## src/rtl/des_stream_pkg.sv

```systemverilog
// Shared widths and types for the DES result stream.
// Types only: no logic, no latency, no flow control.
package des_stream_pkg;
  localparam int DES_BLOCK_W = 64;
  localparam int DES_WORD_W  = 32;

  typedef logic [DES_BLOCK_W-1:0] des_block_t;
  typedef logic [DES_WORD_W-1:0]  des_word_t;
endpackage

```

## src/rtl/des_result_unpacker_if.sv

```systemverilog
// Block capture input plus word stream output of the DES result unpacker.
// The master side feeds blocks and consumes words; the slave side is the unpacker.
interface des_result_unpacker_if
  import des_stream_pkg::*;
#(
  parameter int DATA_WIDTH = DES_BLOCK_W,
  parameter int WORD_WIDTH = DES_WORD_W,
  parameter int DEPTH      = 4
);
  logic                     data_valid;
  logic [DATA_WIDTH-1:0]    out_data;
  logic                     clear;
  logic                     word_valid;
  logic [WORD_WIDTH-1:0]    word_data;
  logic                     word_last;
  logic                     word_ready;
  logic [$clog2(DEPTH):0]   fifo_level;
  logic                     overflow;

  modport master (
    output data_valid, out_data, clear, word_ready,
    input  word_valid, word_data, word_last, fifo_level, overflow
  );

  modport slave (
    input  data_valid, out_data, clear, word_ready,
    output word_valid, word_data, word_last, fifo_level, overflow
  );
endinterface

```

## src/rtl/des_block_fifo.sv

```systemverilog
// Generic synchronous FIFO; head visible combinationally, push lands 1 cycle later.
// Push while full is ignored unless a pop happens in the same cycle; clear flushes.
module des_block_fifo #(
  parameter int WIDTH = 64,
  parameter int DEPTH = 4
) (
  input  logic                     clk,
  input  logic                     rst,
  input  logic                     clear,
  input  logic                     push,
  input  logic [WIDTH-1:0]         push_dat,
  input  logic                     pop,
  output logic [WIDTH-1:0]         head_dat,
  output logic                     full,
  output logic                     empty,
  output logic [$clog2(DEPTH):0]   level
);
  localparam int AW = $clog2(DEPTH);
  localparam int LW = AW + 1;

  logic [WIDTH-1:0] mem_q [DEPTH];
  logic [WIDTH-1:0] mem_d [DEPTH];
  logic [AW-1:0]    wr_ptr_q, wr_ptr_d;
  logic [AW-1:0]    rd_ptr_q, rd_ptr_d;
  logic [LW-1:0]    level_q, level_d;
  logic             do_push, do_pop;

  assign full     = (level_q == LW'(DEPTH));
  assign empty    = (level_q == '0);
  assign level    = level_q;
  assign head_dat = mem_q[rd_ptr_q];

  // Full is judged after the same-cycle pop, so a pop frees the slot being written.
  assign do_pop  = pop & ~empty;
  assign do_push = push & (~full | do_pop);

  always_comb begin
    mem_d    = mem_q;
    wr_ptr_d = wr_ptr_q;
    rd_ptr_d = rd_ptr_q;
    level_d  = level_q;
    if (clear) begin
      wr_ptr_d = '0;
      rd_ptr_d = '0;
      level_d  = '0;
    end else begin
      if (do_push) begin
        mem_d[wr_ptr_q] = push_dat;
        wr_ptr_d        = wr_ptr_q + AW'(1);
      end
      if (do_pop) begin
        rd_ptr_d = rd_ptr_q + AW'(1);
      end
      case ({do_push, do_pop})
        2'b10:   level_d = level_q + LW'(1);
        2'b01:   level_d = level_q - LW'(1);
        default: level_d = level_q;
      endcase
    end
  end

  always_ff @(posedge clk or negedge rst) begin
    if (!rst) begin
      mem_q    <= '{default: '0};
      wr_ptr_q <= '0;
      rd_ptr_q <= '0;
      level_q  <= '0;
    end else begin
      mem_q    <= mem_d;
      wr_ptr_q <= wr_ptr_d;
      rd_ptr_q <= rd_ptr_d;
      level_q  <= level_d;
    end
  end
endmodule

```

## src/rtl/des_result_unpacker.sv

```systemverilog
// Buffers DES result blocks and streams each as two words, high half first; 1-cycle push latency.
// Absorbs word_ready stalls in the FIFO; blocks arriving while full are dropped and flagged sticky.
module des_result_unpacker
  import des_stream_pkg::*;
#(
  parameter int DATA_WIDTH = DES_BLOCK_W,
  parameter int WORD_WIDTH = DES_WORD_W,
  parameter int DEPTH      = 4
) (
  input  logic                  clk,
  input  logic                  rst,
  des_result_unpacker_if.slave  bus
);
  logic [DATA_WIDTH-1:0]    head_dat;
  logic                     fifo_full;
  logic                     fifo_empty;
  logic [$clog2(DEPTH):0]   fifo_level;

  logic                     half_q, half_d;
  logic                     overflow_q, overflow_d;
  logic [WORD_WIDTH-1:0]    last_word_q, last_word_d;

  logic                     word_valid;
  logic [WORD_WIDTH-1:0]    word_mux;
  logic                     xfer;
  logic                     pop_done;
  logic                     push_ok;
  logic                     drop;

  assign word_valid = ~fifo_empty;
  assign word_mux   = half_q ? head_dat[WORD_WIDTH-1:0] : head_dat[DATA_WIDTH-1:WORD_WIDTH];

  assign xfer     = word_valid & bus.word_ready & ~bus.clear;
  assign pop_done = xfer & half_q;
  assign push_ok  = bus.data_valid & (~fifo_full | pop_done) & ~bus.clear;
  assign drop     = bus.data_valid & fifo_full & ~pop_done & ~bus.clear;

  des_block_fifo #(
    .WIDTH (DATA_WIDTH),
    .DEPTH (DEPTH)
  ) u_fifo (
    .clk      (clk),
    .rst      (rst),
    .clear    (bus.clear),
    .push     (push_ok),
    .push_dat (bus.out_data),
    .pop      (pop_done),
    .head_dat (head_dat),
    .full     (fifo_full),
    .empty    (fifo_empty),
    .level    (fifo_level)
  );

  always_comb begin
    half_d      = half_q;
    overflow_d  = overflow_q;
    last_word_d = word_valid ? word_mux : last_word_q;
    if (bus.clear) begin
      half_d     = 1'b0;
      overflow_d = 1'b0;
    end else begin
      if (xfer) begin
        half_d = ~half_q;
      end
      if (drop) begin
        overflow_d = 1'b1;
      end
    end
  end

  always_ff @(posedge clk or negedge rst) begin
    if (!rst) begin
      half_q      <= 1'b0;
      overflow_q  <= 1'b0;
      last_word_q <= '0;
    end else begin
      half_q      <= half_d;
      overflow_q  <= overflow_d;
      last_word_q <= last_word_d;
    end
  end

  // An empty FIFO keeps showing the last presented word.
  assign bus.word_valid = word_valid;
  assign bus.word_data  = word_valid ? word_mux : last_word_q;
  assign bus.word_last  = word_valid & half_q;
  assign bus.fifo_level = fifo_level;
  assign bus.overflow   = overflow_q;
endmodule

```

## src/flat_wrapper.sv

```systemverilog
// flat-port wrapper written by rule: the top's interface ports become plain ports
module des_result_unpacker_flat import des_stream_pkg::*;
#(
  parameter int DATA_WIDTH = DES_BLOCK_W,
  parameter int WORD_WIDTH = DES_WORD_W,
  parameter int DEPTH      = 4
)
  (clk, rst, bus_data_valid, bus_out_data, bus_clear, bus_word_ready, bus_word_valid, bus_word_data, bus_word_last, bus_fifo_level, bus_overflow);
  des_result_unpacker_if #(.DATA_WIDTH(DATA_WIDTH), .WORD_WIDTH(WORD_WIDTH), .DEPTH(DEPTH)) bus_i ();
  input  logic clk;
  input  logic rst;
  input wire logic [$bits(bus_i.data_valid)-1:0] bus_data_valid;
  input wire logic [$bits(bus_i.out_data)-1:0] bus_out_data;
  input wire logic [$bits(bus_i.clear)-1:0] bus_clear;
  input wire logic [$bits(bus_i.word_ready)-1:0] bus_word_ready;
  output wire logic [$bits(bus_i.word_valid)-1:0] bus_word_valid;
  output wire logic [$bits(bus_i.word_data)-1:0] bus_word_data;
  output wire logic [$bits(bus_i.word_last)-1:0] bus_word_last;
  output wire logic [$bits(bus_i.fifo_level)-1:0] bus_fifo_level;
  output wire logic [$bits(bus_i.overflow)-1:0] bus_overflow;
  assign bus_i.data_valid = bus_data_valid;
  assign bus_i.out_data = bus_out_data;
  assign bus_i.clear = bus_clear;
  assign bus_i.word_ready = bus_word_ready;
  assign bus_word_valid = bus_i.word_valid;
  assign bus_word_data = bus_i.word_data;
  assign bus_word_last = bus_i.word_last;
  assign bus_fifo_level = bus_i.fifo_level;
  assign bus_overflow = bus_i.overflow;
  des_result_unpacker #(.DATA_WIDTH(DATA_WIDTH), .WORD_WIDTH(WORD_WIDTH), .DEPTH(DEPTH)) u_core (.clk(clk), .rst(rst), .bus(bus_i));
endmodule
```

## config.mk

```make
export PLATFORM = asap7
export DESIGN_NAME = des_result_unpacker_flat
export DESIGN_NICKNAME = d
export VERILOG_FILES = /design/src/rtl/des_stream_pkg.sv /design/src/rtl/des_result_unpacker_if.sv /design/src/rtl/des_block_fifo.sv /design/src/rtl/des_result_unpacker.sv /design/src/flat_wrapper.sv
export SDC_FILE = /design/constraint.sdc
export NUM_CORES = 1
export LEC_CHECK = 0
export CELL_PAD_IN_SITES_DETAIL_PLACEMENT = 0
export CELL_PAD_IN_SITES_GLOBAL_PLACEMENT = 1
export CORE_MARGIN = 1
export CORE_UTILIZATION = 55
export CORNER = WC
export CTS_BUF_LIST = BUFx2_ASAP7_75t_R BUFx4_ASAP7_75t_R BUFx8_ASAP7_75t_R
export CTS_CLUSTER_SIZE = 40
export DETAILED_ROUTE_END_ITERATION = 8
export DONT_BUFFER_PORTS = 1
export GPL_TIMING_DRIVEN = 0
export PLACE_DENSITY_LB_ADDON = 0.1
export REMOVE_ABC_BUFFERS = 1
export SLEW_MARGIN = 20
export SYNTH_ARGS = -nofsm -noshare
export SYNTH_HDL_FRONTEND = slang
export SYNTH_HIERARCHICAL = 1
export SYNTH_MINIMUM_KEEP_SIZE = 0
export SYNTH_SLANG_ARGS = --single-unit
```

## constraint.sdc

```tcl
# times in ps, capacitances in fF
create_clock -name clk -period 1140 [get_ports clk]
set_clock_uncertainty 20 [all_clocks]
set_input_delay 114 -clock clk [delete_from_list [all_inputs] [get_ports clk]]
set_output_delay 114 -clock clk [all_outputs]
set_load 1 [all_outputs]
```

## Word-level counts from Yosys, hierarchy flattened

Cells that the tools add are included.

- Register bits: 297
- Latch bits: 0
- Bits in writable memories: 0
- ROM bits: 0
- Input bits: 69
- Output and inout bits: 38
- Word-level logic and storage cells: 66
- Memories: 0

- $add $sub $neg: 4
- Multipliers: 0
- Divide/modulo/power cells: 0
- Magnitude comparators: 3
- Equal/unequal tests: 3
- Shift-type cells: 0
- Muxes and demuxes: 18
- Bitwise operators: 20
- Reductions and logical operators: 8

Operator list:

| operator | count |
|---|---|
| bitwise mux 256 bit | 1 |
| two-way mux 64 bit | 3 |
| binary-select mux 64 bit (select 2 bit) | 1 |
| demux 64 bit (select 2 bit) | 1 |
| two-way mux 32 bit | 2 |
| bitwise AND 1 bit | 11 |
| two-way mux 2 bit | 4 |
| nonzero test 2 bit | 4 |
| greater-or-equal comparator 3 bit, second input constant | 2 |
| NOT 2 -> 3 bit | 2 |
| one-hot mux 3 bit (2 select lines) | 1 |
| NOT 1 bit | 5 |
| adder 2 x 1 -> 2 bit, second input constant | 2 |
| two-way mux 1 bit | 4 |
| adder 3 x 1 -> 3 bit, second input constant | 1 |
| == test 3 bit, second input constant | 1 |
| logical NOT 3 bit | 1 |
| less-than comparator 3 x 1 -> 1 bit, second input constant | 1 |
| two-way mux 3 bit | 1 |
| nonzero test 3 bit | 1 |
| subtractor 3 x 1 -> 3 bit, second input constant | 1 |
| == test 2 x 1 -> 1 bit, second input constant | 1 |
| == test 2 bit, second input constant | 1 |
| OR 1 bit | 2 |
| other kinds (2) | 2 |

## Depth between registers and ports, before layout

Gate-level depths: netlist (run 1).

- Word-level depth: 12
- Gate-level depth with buffers: 12
- Depth with buffers taken out: 7

## Hierarchy

The synthesis (run 1) kept the hierarchy.

By module, submodules not included:

| module | times used | cells each | area each (um^2) |
|---|---|---|---|
| des_block_fifo | 1 | 1564 | 214.749 |
| des_result_unpacker | 1 | 192 | 28.037 |

## Worst setup path after synthesis (run 1)

OpenSTA, ideal clock, no wires.

- Path type: register to register
- Start: reg u_core.u_fifo.level_q[1] (netlist: u_core/u_fifo/level[1])
- End: reg u_core/u_fifo/mem_q[10] in the netlist's numbering
- Arrival time: 570.6 ps
- Data required time: 1086.0 ps
- Slack: 515.4 ps
- Stages on the path, launching flop included: 12
- Buffers on the path: 4
- Clock period less this slack: 624.6 ps
- Cell sequence: DFFASRHQNx1 -> AND3x1 -> BUFx2 -> BUFx12f -> OR4x1 -> INVx1 -> OR2x2 -> OA211x2 -> AND3x2 -> BUFx12f -> BUFx12f -> OA21x2

- Longest elaborated chain between the ends: 10

RTL lines:

| element | RTL line | source |
|---|---|---|
| from (decl) | des_block_fifo.sv:25 | `logic [LW-1:0] level_q, level_d;` |
| from (signal assigned) | des_block_fifo.sv:72 | `level_q <= level_d;` |
| logical NOT 3 bit * | des_block_fifo.sv:29 | `assign empty = (level_q == '0);` |
| named net u_core.fifo_empty | des_result_unpacker.sv:16 | `logic fifo_empty;` |
| NOT 1 bit * | des_result_unpacker.sv:30 | `assign word_valid = ~fifo_empty;` |
| bitwise AND 1 bit * (2 in a row) | des_result_unpacker.sv:33 | `assign xfer = word_valid & bus.word_ready & ~bus.clear;` |
| bitwise AND 1 bit * | des_result_unpacker.sv:34 | `assign pop_done = xfer & half_q;` |
| named net u_core.pop_done | des_result_unpacker.sv:26 | `logic pop_done;` |
| OR 1 bit | des_result_unpacker.sv:35 | `assign push_ok = bus.data_valid & (~fifo_full \| pop_done) & ~bus.clear;` |
| bitwise AND 1 bit (2 in a row) | des_result_unpacker.sv:35 |  |
| bitwise AND 1 bit * | des_block_fifo.sv:35 | `assign do_push = push & (~full \| do_pop);` |
| AND reduction 2 bit (no source line) * | n/a |  |
| to (signal assigned) | des_block_fifo.sv:69 | `mem_q <= mem_d;` |
| to (decl) | des_block_fifo.sv:21 | `logic [WIDTH-1:0] mem_q [DEPTH];` |

Mark *: on every way through the listed nets, which the timed path passes. The rest lies on a longest branch.
A chain may end at the register's enable or synchronous reset.

## Final worst setup path (run 1)

- Start: reg u_core.u_fifo.rd_ptr_q[0]
- End: out bus_word_data[31]

- Longest elaborated chain between the ends: 6

RTL lines:

| element | RTL line | source |
|---|---|---|
| from (decl) | des_block_fifo.sv:24 | `logic [AW-1:0] rd_ptr_q, rd_ptr_d;` |
| from (signal assigned) | des_block_fifo.sv:71 | `rd_ptr_q <= rd_ptr_d;` |
| NOT 2 -> 3 bit (implied by the code) | des_block_fifo.sv:31 | `assign head_dat = mem_q[rd_ptr_q];` |
| binary-select mux 64 bit (select 2 bit) | des_block_fifo.sv:31 |  |
| two-way mux 64 bit (implied by the code) (2 in a row) | des_block_fifo.sv:31 |  |
| named net u_core.head_dat[31] | des_result_unpacker.sv:14 | `logic [DATA_WIDTH-1:0] head_dat;` |
| two-way mux 32 bit | des_result_unpacker.sv:31 | `assign word_mux = half_q ? head_dat[WORD_WIDTH-1:0] : head_dat[DATA_WIDTH-1:WORD_WIDTH];` |
| two-way mux 32 bit | n/a |  |
| to (decl) | flat_wrapper.sv:17 | `output wire logic [$bits(bus_i.word_data)-1:0] bus_word_data;` |

The timed path passes the listed nets, and every way through them passes these cells. The select of a mux whose other input is x is not followed.

==> impl_metrics.ini, run 1 <==
[logic_synthesis]
yosys.area_share.adder_pct = 0
async_flop_share_pct = 100
synth_xor_area_share_pct = 0.198
yosysUniqueCellTypes = 30
ys_ff_latch = 297
synth_comb_area_leader = compound AO/OA/AOI/OAI gates
avgSynthCellArea_sq_um = 0.138
yosys.area_share.simple_pct = 17.7
yosysSeqAreaShare_pct = 46.4
ys_warn_count = 34
synth_compound_area_share_pct = 22.3
syn_inst = 1756
netlist_area_sq_um = 243
synth-main-ff-cell = DFFASRHQNx1

[timing]
fmax_mhz = 1020
setup-violations-final = 0
tightest_slew_ps = 236
final.period_utilization_pct = 86.0
post-route-min-period_ps = 980
slew-limit-headroom_pct = 26.2
hold_viol = 0
report.final.slew_viol_count = 0
fin_ws_ps = 160
rsz0062_at_grt = false

[floorplanning]
core_sq_um = 436
dieArea_sq_um = 529
ios = 107
std_cell_rows = 77
initial_core_util_pct = 55.7
die_x_um = 23.0
dieHeight_um = 23.0

[worst_setup_path]
worstSetupPathType = flop to primary output
path_max_fanout = 9
crit_chain = BUFx4f -> BUFx6f -> BUFx4f -> BUFx6f -> BUFx6f -> BUFx4f -> BUFx4f -> BUFx6f -> BUFx4f -> BUFx4f -> NAND2x1 -> OA211x2 -> AO21x1 -> INVx1 -> OA211x2 -> AOI21x1
end_kind = primary output
cp_common_cell = BUFx4f
critPathMaxStageDelay_ps = 130
critPathLaunchType = flop
crit_slowest_cell = DFFASRHQNx1
worstPathRequired_ps = 1006
critical_path_arrival_ps = 846

[drt]
drtIter0Drc = 509
wl_um = 5610
vias = 18182
wl_m2_um = 2100
drt_pass1_iterations = 4
top_layer_used = M5
wl_m3_um = 2780
wl_per_cell_um = 2.33
drc = 0
vias_per_cell = 7.54
route.m4.wl_um = 595
ant_nets = 0

[layout]
fillCellCount = 2384
fin_area_sq_um = 286
mostFrequentLayoutCells = INVx1 (297), DFFASRHQNx1 (297), TIEHIx1 (297)
antennaDiodeCount = 0
nets = 2301
syn_to_final_growth_pct = 17.7
drive_above_1_share_pct = 33.1

[cts]
cts_sinks = 297
root_buffer = BUFx4
cts_buffer_depth = 3
h-tree-depth = 2
cts_inserted_buffers = 39
clock_latency_ps = 145
cts.reportedPaths.clkPinSlew_ps = 22
cts_tree = built

[power_and_ir_drop]
powerDensity_nw_per_um2 = 2230
p_leak_nw = 3270
ir_drop_v = 0.00125

[global_routing]
grt_pass1_wl_um = 8630
grt_util_all_layers_pct = 12.5
grt_max_degree = 298
overflow = 0
grt_pass1_vias = 15965

[run]
maxCapViolations = 0

[placement]
hpwlAfterDp_um = 3670
io_buffers = 0
dp_slack_ps = 317
place_congestion = 0.537
placed_cell_area_sq_um = 265

[run_status]
status = completed

[min_path]
hold_path_class = input port to flop
-- kinds of logic (layout without fill, tap and decap cells) --
group / after synthesis / in the layout
buffers and inverters: 478 / 684
other: 2 / 297
flip-flops: 297 / 297
XOR/XNOR: 3 / 3
AO/OA/AOI/OAI: 529 / 529
AND/OR/NAND/NOR: 447 / 447
-- metrics by stage --
stage	std cells	power, mW	setup TNS, ps	utilization, %	hold WS, ps
final	2411	0.636	0	65.6	15.4
after floorplan	1875	0.396	-246951	-	60.1
after CTS	2345	0.633	0	64.2	0.172
after global placement	2029	0.411	-503150	55.3	63.1
after detailed placement	2202	0.421	0	60.7	64.0
after global routing	2411	0.658	0	65.6	0.557
-- per-layer routing --
metal	GRT usage [%]	vias up
M1	-	6631
M2	31.0	10179
M3	25.4	1240
M4	2.53	132
M5	2.63	0
M6	0	0
M7	0	-
-- worst max-delay path: cells and delay by family, from the launching register on --
kind / cells / cell delay, ps
buffers and inverters: 11 / 397
AO/OA/AOI/OAI: 4 / 143
flip-flops: 1 / 130
AND/OR/NAND/NOR: 1 / 20
-- path summary, 6_finish.rpt --
| path | start | end | slack, ps | depth (start not counted) |
|---|---|---|---|---|
| min in group asynchronous | rst | u_core/u_fifo/mem_q[235]$_DFFE_PN0P_ | 29 | 4 |
| hold / removal | bus_out_data[59] | u_core/u_fifo/mem_q[123]$_DFFE_PN0P_ | 15 | 3 |
| max in group asynchronous | rst | u_core/u_fifo/mem_q[73]$_DFFE_PN0P_ | 892 | 5 |
| hold reg to reg | u_core/last_word_q[20]$_DFF_PN0_ | u_core/last_word_q[20]$_DFF_PN0_ | 63 | 1 |
| setup / recovery | u_core/u_fifo/rd_ptr_q[0]$_DFFE_PN0P_ | bus_word_data[31] | 160 | 16 |
| setup reg to reg | u_core/u_fifo/level[0]$_DFFE_PN0P_ | u_core/u_fifo/mem_q[212]$_DFFE_PN0P_ | 277 | 13 |
-- synthesized netlist by cell type (4+ instances only) --
| library cell | number | share of area [%] |
|---|---|---|
| BUFx12f | 30 | 3.2 |
| AND3x1 | 5 | 0.18 |
| AND4x1 | 192 | 8.1 |
| INVx1 | 300 | 5.4 |
| AO21x1 | 142 | 5.1 |
| BUFx3 | 6 | 0.22 |
| BUFx6f | 9 | 0.54 |
| BUFx2 | 130 | 3.9 |
| AND2x2 | 4 | 0.14 |
| OR3x1 | 8 | 0.29 |
| AOI21x1 | 34 | 1.6 |
| DFFASRHQNx1 | 297 | 46 |
| OR4x1 | 66 | 2.8 |
| AO21x2 | 180 | 7.6 |
| NAND2x1 | 100 | 3.6 |
| OA211x2 | 100 | 4.8 |
| OA21x2 | 69 | 2.9 |
| NOR2x1 | 67 | 2.4 |
-- report_power, final --
part           switching [mW]  internal, mW  total, mW
clock network          0.0854         0.117      0.202
logic                  0.0754        0.0795      0.157
registers              0.0244         0.252      0.277
-- state kept, by name (all words and copies together) (netlist names) --
signal                  count
u_core/bus.overflow         1
u_core/u_fifo/mem_q       256
u_core/u_fifo/wr_ptr_q      2
u_core/last_word_q         32
u_core/half_q               1
u_core/u_fifo/level         3
u_core/u_fifo/rd_ptr_q      2
-- final cells by class --
| class | instances | area, sq um | share of cell area (%) |
|---|---|---|---|
| clock buffers | 65 | 9.27 | 3.25 |
| clock inverters | 1 | 0.0583 | 0.0204 |
| inverters | 302 | 13.4 | 4.70 |
| repair buffers | 316 | 35.4 | 12.4 |
| flip-flops and latches | 297 | 113 | 39.4 |
| well taps | 154 | 4.49 | 1.57 |
| tie cells | 297 | 13.0 | 4.55 |
| multi-input cells | 979 | 97.5 | 34.1 |
-- repair_timing --
item / in CTS / in global routing
hold endpoints to repair: 561 / 241
hold buffers: 77 / 63
setup buffers: 0 / 0
endpoints found under the setup margin: 0 / 0
Note: power is estimated with default switching activity, not from simulation.
==> inputs of run 2 (changes only) <==
==> constraint.sdc (replaced) <==
# times in ps, capacitances in fF
create_clock -name clk -period 1150 [get_ports clk]
set_clock_uncertainty 20 [all_clocks]
set_input_delay 115 -clock clk [delete_from_list [all_inputs] [get_ports clk]]
set_output_delay 115 -clock clk [all_outputs]
set_load 5 [all_outputs]
==> run 2 against run 1 <==
Clock power hardly changed. Critical path type unchanged. Clock-buffer cell count stayed put. Register-to-register slack better by 12 ps. Worst setup slack worse by 16 ps. Sequential cell count stayed put. Cell count is 0.33% lower. Sequential share of layout area is 0.081 points higher. Worst hold slack worse by 1.5 ps. First-iteration DRC count is 0.20% higher. Critical path depth stayed put. Global-route usage hardly changed. Power is 1.9% higher.
==> impl_metrics.ini, run 2 (same netlist as run 1, synthesis figures left out) <==
[drt]
ant_nets = 0
vias_per_cell = 7.54
vias = 18124
drtIter0Drc = 510
wl_um = 5620
wl_per_cell_um = 2.34
drt_pass1_iterations = 4
drc = 0

[cts]
cts.reportedPaths.clkPinSlew_ps = 22
h-tree-depth = 2
cts_inserted_buffers = 39
cts_tree = built
cts_buffer_depth = 3
clock_latency_ps = 146
root_buffer = BUFx4
cts_sinks = 297

[placement]
place_congestion = 0.537
hpwlAfterDp_um = 3670
placed_cell_area_sq_um = 265
io_buffers = 0

[layout]
nets = 2293
regArea_sq_um = 113
syn_to_final_growth_pct = 17.4
fin_area_sq_um = 285
largest_reg_flops = 256
mostFrequentLayoutCells = INVx1 (297), DFFASRHQNx1 (297), TIEHIx1 (297)
drive_above_1_share_pct = 32.9
top_register = u_core/u_fifo/mem_q
antennaDiodeCount = 0
fillCellCount = 2383
multi_input_area_sq_um = 97.5

[worst_setup_path]
end_kind = primary output
worstPathRequired_ps = 1015
critical_path_arrival_ps = 872
critPathLaunchType = flop
worstSetupPathType = flop to primary output
path_max_fanout = 9

[global_routing]
grt_util_all_layers_pct = 12.5
overflow = 0
grt_pass1_vias = 15938
grt_max_degree = 298
grt_pass1_wl_um = 8620

[timing]
fmax_mhz = 994
rsz0062_at_grt = false
setup-violations-final = 0
hold_viol = 0
slew-limit-headroom_pct = 28.7
final.period_utilization_pct = 87.5
report.final.slew_viol_count = 0
tightest_slew_ps = 228
post-route-min-period_ps = 1007

[floorplanning]
initial_core_util_pct = 55.7
core_sq_um = 436
dieHeight_um = 23.0
die_x_um = 23.0
ios = 107
std_cell_rows = 77
dieArea_sq_um = 529

[power_and_ir_drop]
p_leak_nw = 3260
ir_drop_v = 0.00125
p_total_mw = 0.648
powerDensity_nw_per_um2 = 2270

[min_path]
hold_path_class = input port to flop

[run]
maxCapViolations = 0

[run_status]
status = completed
==> run 2: cell count changes in the layout (fill, tap and decap cells not counted), sizes merged <==
cell  previous run  this run
BUF            381       373
==> run 2: worst paths after layout <==
kind | slack, ps | cells past startpoint | from | endpoint
setup / recovery | 143 | 16 | u_core/u_fifo/rd_ptr_q[0]$_DFFE_PN0P_ | bus_word_data[31]
setup reg to reg | 288 | 13 | u_core/u_fifo/level[0]$_DFFE_PN0P_ | u_core/u_fifo/mem_q[212]$_DFFE_PN0P_
hold reg to reg | 83 | 2 | u_core/u_fifo/mem_q[209]$_DFFE_PN0P_ | u_core/u_fifo/mem_q[209]$_DFFE_PN0P_
min in group asynchronous | 30 | 4 | rst | u_core/u_fifo/mem_q[235]$_DFFE_PN0P_
hold / removal | 14 | 3 | bus_out_data[62] | u_core/u_fifo/mem_q[190]$_DFFE_PN0P_
max in group asynchronous | 899 | 5 | rst | u_core/u_fifo/mem_q[73]$_DFFE_PN0P_
==> run 2: per-stage QoR <==
step           hold slack (ps)  std cells  utilization (%)  worst slack, ps  TNS, ps
2_1_floorplan             66.8       1875                -             -829  -245658
3_3_place_gp              72.7       2029             55.3            -1762  -501855
3_5_place_dp              73.0       2202             60.7              304        0
4_1_cts                 0.0237       2341             64.1              140        0
5_1_grt                  0.192       2403             65.5              108        0
6_report                  13.9       2403             65.5              143        0
==> run 2: area by class of cell <==
class / instances / share of cell area [%]
flip-flops and latches: 297 / 39.5
multi-input cells: 979 / 34.2
repair buffers: 308 / 12.2
inverters: 302 / 4.71
tie cells: 297 / 4.56
clock buffers: 65 / 3.25
well taps: 154 / 1.57
clock inverters: 1 / 0.0205
==> run 2: repair_timing <==
action	4_1_cts	5_1_grt
setup buffers	0	0
hold buffers	73	59
endpoints found under the hold margin	561	204
==> run 2: critical path, stage by stage, from the launching register on <==
cell,delay (ps)
DFFASRHQNx1,129
BUFx4f,57
BUFx6f,35
BUFx4f,37
BUFx6f,37
BUFx6f,32
BUFx4f,36
BUFx4f,40
BUFx6f,36
BUFx4f,37
BUFx4f,39
NAND2x1,20
OA211x2,41
AO21x1,24
INVx1,11
OA211x2,49
AOI21x1,54
==> run 2: power breakdown <==
| part | switching (mW) | internal, mW |
|---|---|---|
| clock | 0.0846 | 0.116 |
| sequential | 0.0242 | 0.249 |
| combinational | 0.0927 | 0.0787 |
==> run 2: routing by layer <==
metal | global-route usage [%] | routed length, um
M5 | 2.63 | 136
M6 | 0 | 0
M4 | 2.53 | 618
M2 | 31.0 | 2090
M7 | 0 | 0
M3 | 25.4 | 2770
